--- config.mk ---
export PLATFORM = ihp-sg13g2
export DESIGN_NAME = tlb_ram_unit
export DESIGN_NICKNAME = d
export VERILOG_FILES = /design/src/rtl/tlb_ram_unit.sv
export SDC_FILE = /design/constraint.sdc
export NUM_CORES = 1
export LEC_CHECK = 0
export BUFFER_PORTS_ARGS = -buffer_cell sg13g2_buf_2
export CORE_ASPECT_RATIO = 0.9
export CORE_MARGIN = 24
export CORE_UTILIZATION = 55
export CTS_BUF_LIST = sg13g2_buf_8
export CTS_CLUSTER_DIAMETER = 100
export DETAILED_ROUTE_END_ITERATION = 8
export PLACE_DENSITY = 0.73
export SLEW_MARGIN = 20
export SYNTH_ARGS = -nofsm -noshare
export SYNTH_HDL_FRONTEND = slang
export SYNTH_SLANG_ARGS = --single-unit
--- constraint.sdc ---
create_clock -name clk -period 1.47 [get_ports clk]
set_clock_uncertainty 0.15 [all_clocks]
set_input_delay 0.294 -clock clk [delete_from_list [all_inputs] [get_ports clk]]
set_output_delay 0.294 -clock clk [all_outputs]
set_load 0.1 [all_outputs]
--- src/rtl/tlb_ram_unit.sv ---
// rtl/tlb_ram_unit.sv - TLB entry register file, one sync write port, two async read ports
module tlb_ram_unit #(
    parameter int ENTRIES    = 8,
    parameter int ADR_WIDTH  = 3,
    parameter int DATA_WIDTH = 48
) (
    input  logic                  clk,
    input  logic                  rst,
    input  logic                  wEnable,
    input  logic [0:ADR_WIDTH-1]  writeAdr,
    input  logic [0:DATA_WIDTH-1] dataIn,
    input  logic [0:ADR_WIDTH-1]  readAdrA,
    output logic [0:DATA_WIDTH-1] dataOutA,
    input  logic [0:ADR_WIDTH-1]  readAdrB,
    output logic [0:DATA_WIDTH-1] dataOutB
);

    // One extra bit so that ENTRIES == 2^ADR_WIDTH is representable for the range checks.
    localparam logic [ADR_WIDTH:0] ENTRIES_W = ENTRIES[ADR_WIDTH:0];

    logic [0:DATA_WIDTH-1] entry [0:ENTRIES-1];

    logic writeInRange;
    logic readInRangeA;
    logic readInRangeB;

    assign writeInRange = ({1'b0, writeAdr} < ENTRIES_W);
    assign readInRangeA = ({1'b0, readAdrA} < ENTRIES_W);
    assign readInRangeB = ({1'b0, readAdrB} < ENTRIES_W);

    // Storage update: reset clears every entry at once and overrides any write in flight.
    always_ff @(posedge clk or negedge rst) begin
        if (!rst) begin
            for (int i = 0; i < ENTRIES; i++) begin
                entry[i] <= '0;
            end
        end else if (wEnable && writeInRange) begin
            entry[writeAdr] <= dataIn;
        end
    end

    // Combinational read ports: no bypass, out-of-range indices read as zero.
    always_comb begin
        dataOutA = '0;
        dataOutB = '0;
        if (readInRangeA) begin
            dataOutA = entry[readAdrA];
        end
        if (readInRangeB) begin
            dataOutB = entry[readAdrB];
        end
    end

endmodule

[Word-level counts from Yosys, hierarchy flattened]
Cells that the tools add are included.
Storage, ports and cells
  register bits: 384
  input port bits: 60
  output and inout port bits: 96
  word-level logic and storage cells: 25
Operators by class
  order comparisons: 4
  multiplexer cells: 9
  bitwise logic cells: 3
  reduce and logical (&&, ||, !) cells: 1
Operator list (count)
  bitwise mux 384 bit: 1
  binary-select mux 48 bit (select 3 bit): 2
  two-way mux 48 bit: 5
  demux 48 bit (select 3 bit): 1
  greater-or-equal comparator 4 bit (second input constant): 3
  NOT 3 -> 4 bit: 3
  less-than comparator 4 x 1 -> 1 bit (second input constant): 1
  logical AND 1 bit: 1

[Longest topological paths before layout]
  word-level depth: 6
  mapped depth: 6
  depth with buffers taken out: 3

[Least setup slack after synthesis]
Ideal clock, no wire load.
  path kind: input-to-output
  start: input readAdrA[0] (netlist bit)
  end: output dataOutA[10] (netlist bit)
  data arrival time: 1.140 ns
  required time: 1.026 ns
  setup slack: -0.114 ns
  cell stages on the path: 5
  path buffers: 3
  cells stage by stage: buf_8 -> buf_8 -> buf_8 -> mux4_1 -> mux2_1
On the way
  cells in the longest elaborated chain, start to end: 4
RTL lines
  start: declaration: RTL line 12  | input logic [0:ADR_WIDTH-1] readAdrA,
  NOT 3 -> 4 bit (not written as such): RTL line 47  | dataOutA = entry[readAdrA];
  binary-select mux 48 bit (select 3 bit): RTL line 47
  two-way mux 48 bit (not written as such) (2 in series): RTL line 47
  end: declaration: RTL line 13  | output logic [0:DATA_WIDTH-1] dataOutA,
Every way passes these cells. The select of a mux whose other input is x is not followed.

[Worst setup path in the final report]
  start: input readAdrB[0] (netlist bit)
  end: output dataOutB[41] (netlist bit)
On the way
  cells in the longest elaborated chain, start to end: 4
RTL lines
  start: declaration: RTL line 14  | input logic [0:ADR_WIDTH-1] readAdrB,
  NOT 3 -> 4 bit (not written as such): RTL line 50  | dataOutB = entry[readAdrB];
  binary-select mux 48 bit (select 3 bit): RTL line 50
  two-way mux 48 bit (not written as such) (2 in series): RTL line 50
  end: declaration: RTL line 15  | output logic [0:DATA_WIDTH-1] dataOutB
Every way passes these cells. The select of a mux whose other input is x is not followed.

==> out/qor.csv <==
stage,metric,value,unit
sta,headroom to the max-slew limit,86.95,%
power,logic gate share of total power,31.3,%
sta,fmax,0.6575,GHz
synth,"flops & latches, synth",384,
synth,"count leader, synth",mux2_1,
synth,"area leader, netlist",dfrbpq_1,
worst_hold_path,hold path depth,2,
final_layout,Nets,1624,
final_layout,antenna cells,0,
worst_hold_path,HP Class,input pin to register,
synth,main area contributors after synthesis,"dfrbpq_1 50%, mux2_1 23%, mux4_1 19%",
sta,final slew viol count,0,
power,switching share of total power,24.34,%
placement,port bufs,155,
route,remaining antenna violation count,0,
floorplan,Tapcells,0,
floorplan,IO Pins,156,
critical_path,critical path startpoint,readAdrB[0],
clock_tree,"Clk pin slew, worst setup/hold paths",0.03,ns
power,Peak supply drop,17730,uV
status,status,"finished, violations left",
global_route,Overflow after GRT,0,
critical_path,"Req. time, crit path",1.03,ns
route,DRC,0,
route,wire per inst,46.12,um
final_layout,biggest regs,entry x384,
synth,Syn. warnings,1,
clock_tree,Skew-Pair Late Insertion Delay,0.30,ns
synth,most used flip-flop cell after synthesis,dfrbpq_1,
global_route,largest net degree at the start of global routing,9,
floorplan,row count,64,
power,internal power,0.02590,W
power,Power Total,0.03424,W
synth,synth unique cells,16,
power,Pleak,1804,nW
power,part of the power in registers,53.1,%
power,NetSw,0.008335,W
synth,Commonest cells post-synth,"480 x mux2_1, 384 x dfrbpq_1, 192 x mux4_1",
clock_tree,Clock Sinks,384,
global_route,vias in the first global route,13060,
critical_path,Crit Path Max Fanout,8,
status,failing checks,negative setup slack,
synth,Mapped Cells,1222,
critical_path,worst-case reg-to-reg path depth,2,
sta,TNS Setup,-1.286,ns
final_layout,Synth-to-Final Area Change,24.44,%
global_route,first-pass GRT wire length,106900,um
floorplan,Die ar.,0.09584,mm^2
route,final wirelength,72040,um
clock_tree,CTS tree,done,
critical_path,critical path endpoint,dataOutB[41],
final_layout,post-layout util,70.23,%
sta,RSZ-0062 raised after global routing,yes,
synth,syn_area_per_cell,30.78,um^2
clock_tree,maximum clock path buffer count,3,
synth,Yosys top cell area share,50.01,%
floorplan,total core area,0.06665,mm^2
route,starting DRC count in detailed routing,515,
placement,RePlAce Congestion,0.4962,
critical_path,Setup crit start kind,input pin,
route,vias per cell,7.476,
final_layout,max FFs per register,384,
placement,HPWL Detailed,53760,um
clock_tree,H-tree depth,3,
power,P per Cell Area,731.4,mW/mm^2
placement,dpl ws,-0.2083,ns
final_layout,Top reg by flops,entry,
critical_path,WP data arrival,1.08,ns
route,Initial DRT Pass Iterations,4,
floorplan,initial core utilization,56.44,%
run,Max-Cap Viols,0,
floorplan,die height,296.1,um
critical_path,CP Capture Type,primary output,
sta,max-fanout violation count,0,
critical_path,Crit Path Class,input pin to primary output,
sta,final hold viol count,0,
critical_path,RR Endpoint,entry[28]$_DFFE_PN0P_,
critical_path,r2r setup slk,0.83,ns
worst_hold_path,worst hold start,dataIn[22],
clock_tree,Num CTS Buffers,57,
floorplan,die width,323.7,um
power,Clock Power Share,15.7,%
sta,Least-Margin Pin Slew,0.3273,ns
synth,post-synthesis sequential area ratio,50.01,%
global_route,gr usage total,9.598,%
clock_tree,clock root cell,buf_8,
global_route,antenna violations before repair,0,
sta,Final Cycle Share,103.5,%
synth,Syn Std Cell Area,0.03762,mm^2
critical_path,Reg-to-Reg Start,entry[28]$_DFFE_PN0P_,
final_layout,share of post-route cells with drive strength above 1,35.66,%
sta,final critical-path required period,1.521,ns
synth,syn_nets,1282,
sta,PnR worst setup slack,-0.05081,ns
final_layout,Fill cells,2443,
route,vias after detailed routing,11680,
sta,hold slack,0.08411,ns
sta,final setup fails,71,
[power by group through the flow]
stage | Combinational, W | Clock (W) | Sequential (W)
6_report | 0.0107 | 0.00536 | 0.0182
5_1_grt | 0.0111 | 0.00574 | 0.0184
4_1_cts | 0.0107 | 0.00537 | 0.0181
3_5_place_dp | 0.0106 | 0 | 0.0182
3_3_place_gp | 0.0105 | 0 | 0.0181
2_1_floorplan | 0.00626 | 0 | 0.0178
[logic make-up (layout without fill, tap and decap cells)]
logic type	Yosys count	in the layout	synth area share (%)
buffers and inverters	152	492	7.047
DFF	384	384	50.01
muxes	672	672	42.60
and+or+nand+nor	14	14	0.3473
[worst min path at each step]
stage / end / slack (ns)
after floorplan: entry[123]$_DFFE_PN0P_ / 0.16
after global placement: entry[167]$_DFFE_PN0P_ / 0.17
after detailed placement: entry[323]$_DFFE_PN0P_ / 0.17
after CTS: entry[266]$_DFFE_PN0P_ / 0.05
after global routing: entry[266]$_DFFE_PN0P_ / 0.05
final: entry[73]$_DFFE_PN0P_ / 0.08
[critical path, cell delays in order]
cell    delay (ns)
buf_16        0.06
buf_16        0.08
buf_16        0.09
mux4_1        0.24
mux2_2        0.19
buf_16        0.11
[placed cells by master, fill, tap and decap left out]
cell	count
nand2b_1	2
mux4_1	192
nand3_1	1
mux2_2	96
buf_8	143
buf_4	21
buf_16	140
or2_1	1
mux2_1	384
dfrbpq_2	47
nor2_2	1
buf_2	106
nor2_1	5
buf_1	82
nand2_1	1
nand2b_2	2
dfrbpq_1	337
nand2_2	1
[layout make-up]
type,count,area (um^2),share of cell area (%)
repair buffers,435,10240,21.88
flip-flops and latches,384,18900,40.37
clock buffers,57,1344,2.872
multi-input cells,686,16330,34.88
[stage by stage]
stage / instance area (um^2) / instances
final: 46810 / 1562
after global routing: 46810 / 1562
after CTS: 46620 / 1555
after detailed placement: 44530 / 1491
after global placement: 44500 / 1487
after floorplan: 38050 / 1222
[layer usage]
| layer | routed length, um | track usage [%] | vias to the layer above | part of all wire, % |
|---|---|---|---|---|
| Metal4 | 707 | 0.04793 | 0 | 0.98 |
| Metal2 | 39140 | 23.30 | 5657 | 54 |
| Metal5 | 0 | 0 | - | 0 |
| Metal3 | 32190 | 15.70 | 97 | 45 |
| Metal1 | - | - | 5923 | - |
[what timing repair did]
item | 4_1_cts | 5_1_grt
hold buffers | 0 | 0
endpoints found under the hold margin | 0 | 0
setup endpoints to repair | 96 | 96
setup buffers | 7 | 8
resized for setup | 51 | 53
No activity file was read; power rests on OpenSTA's default activity.
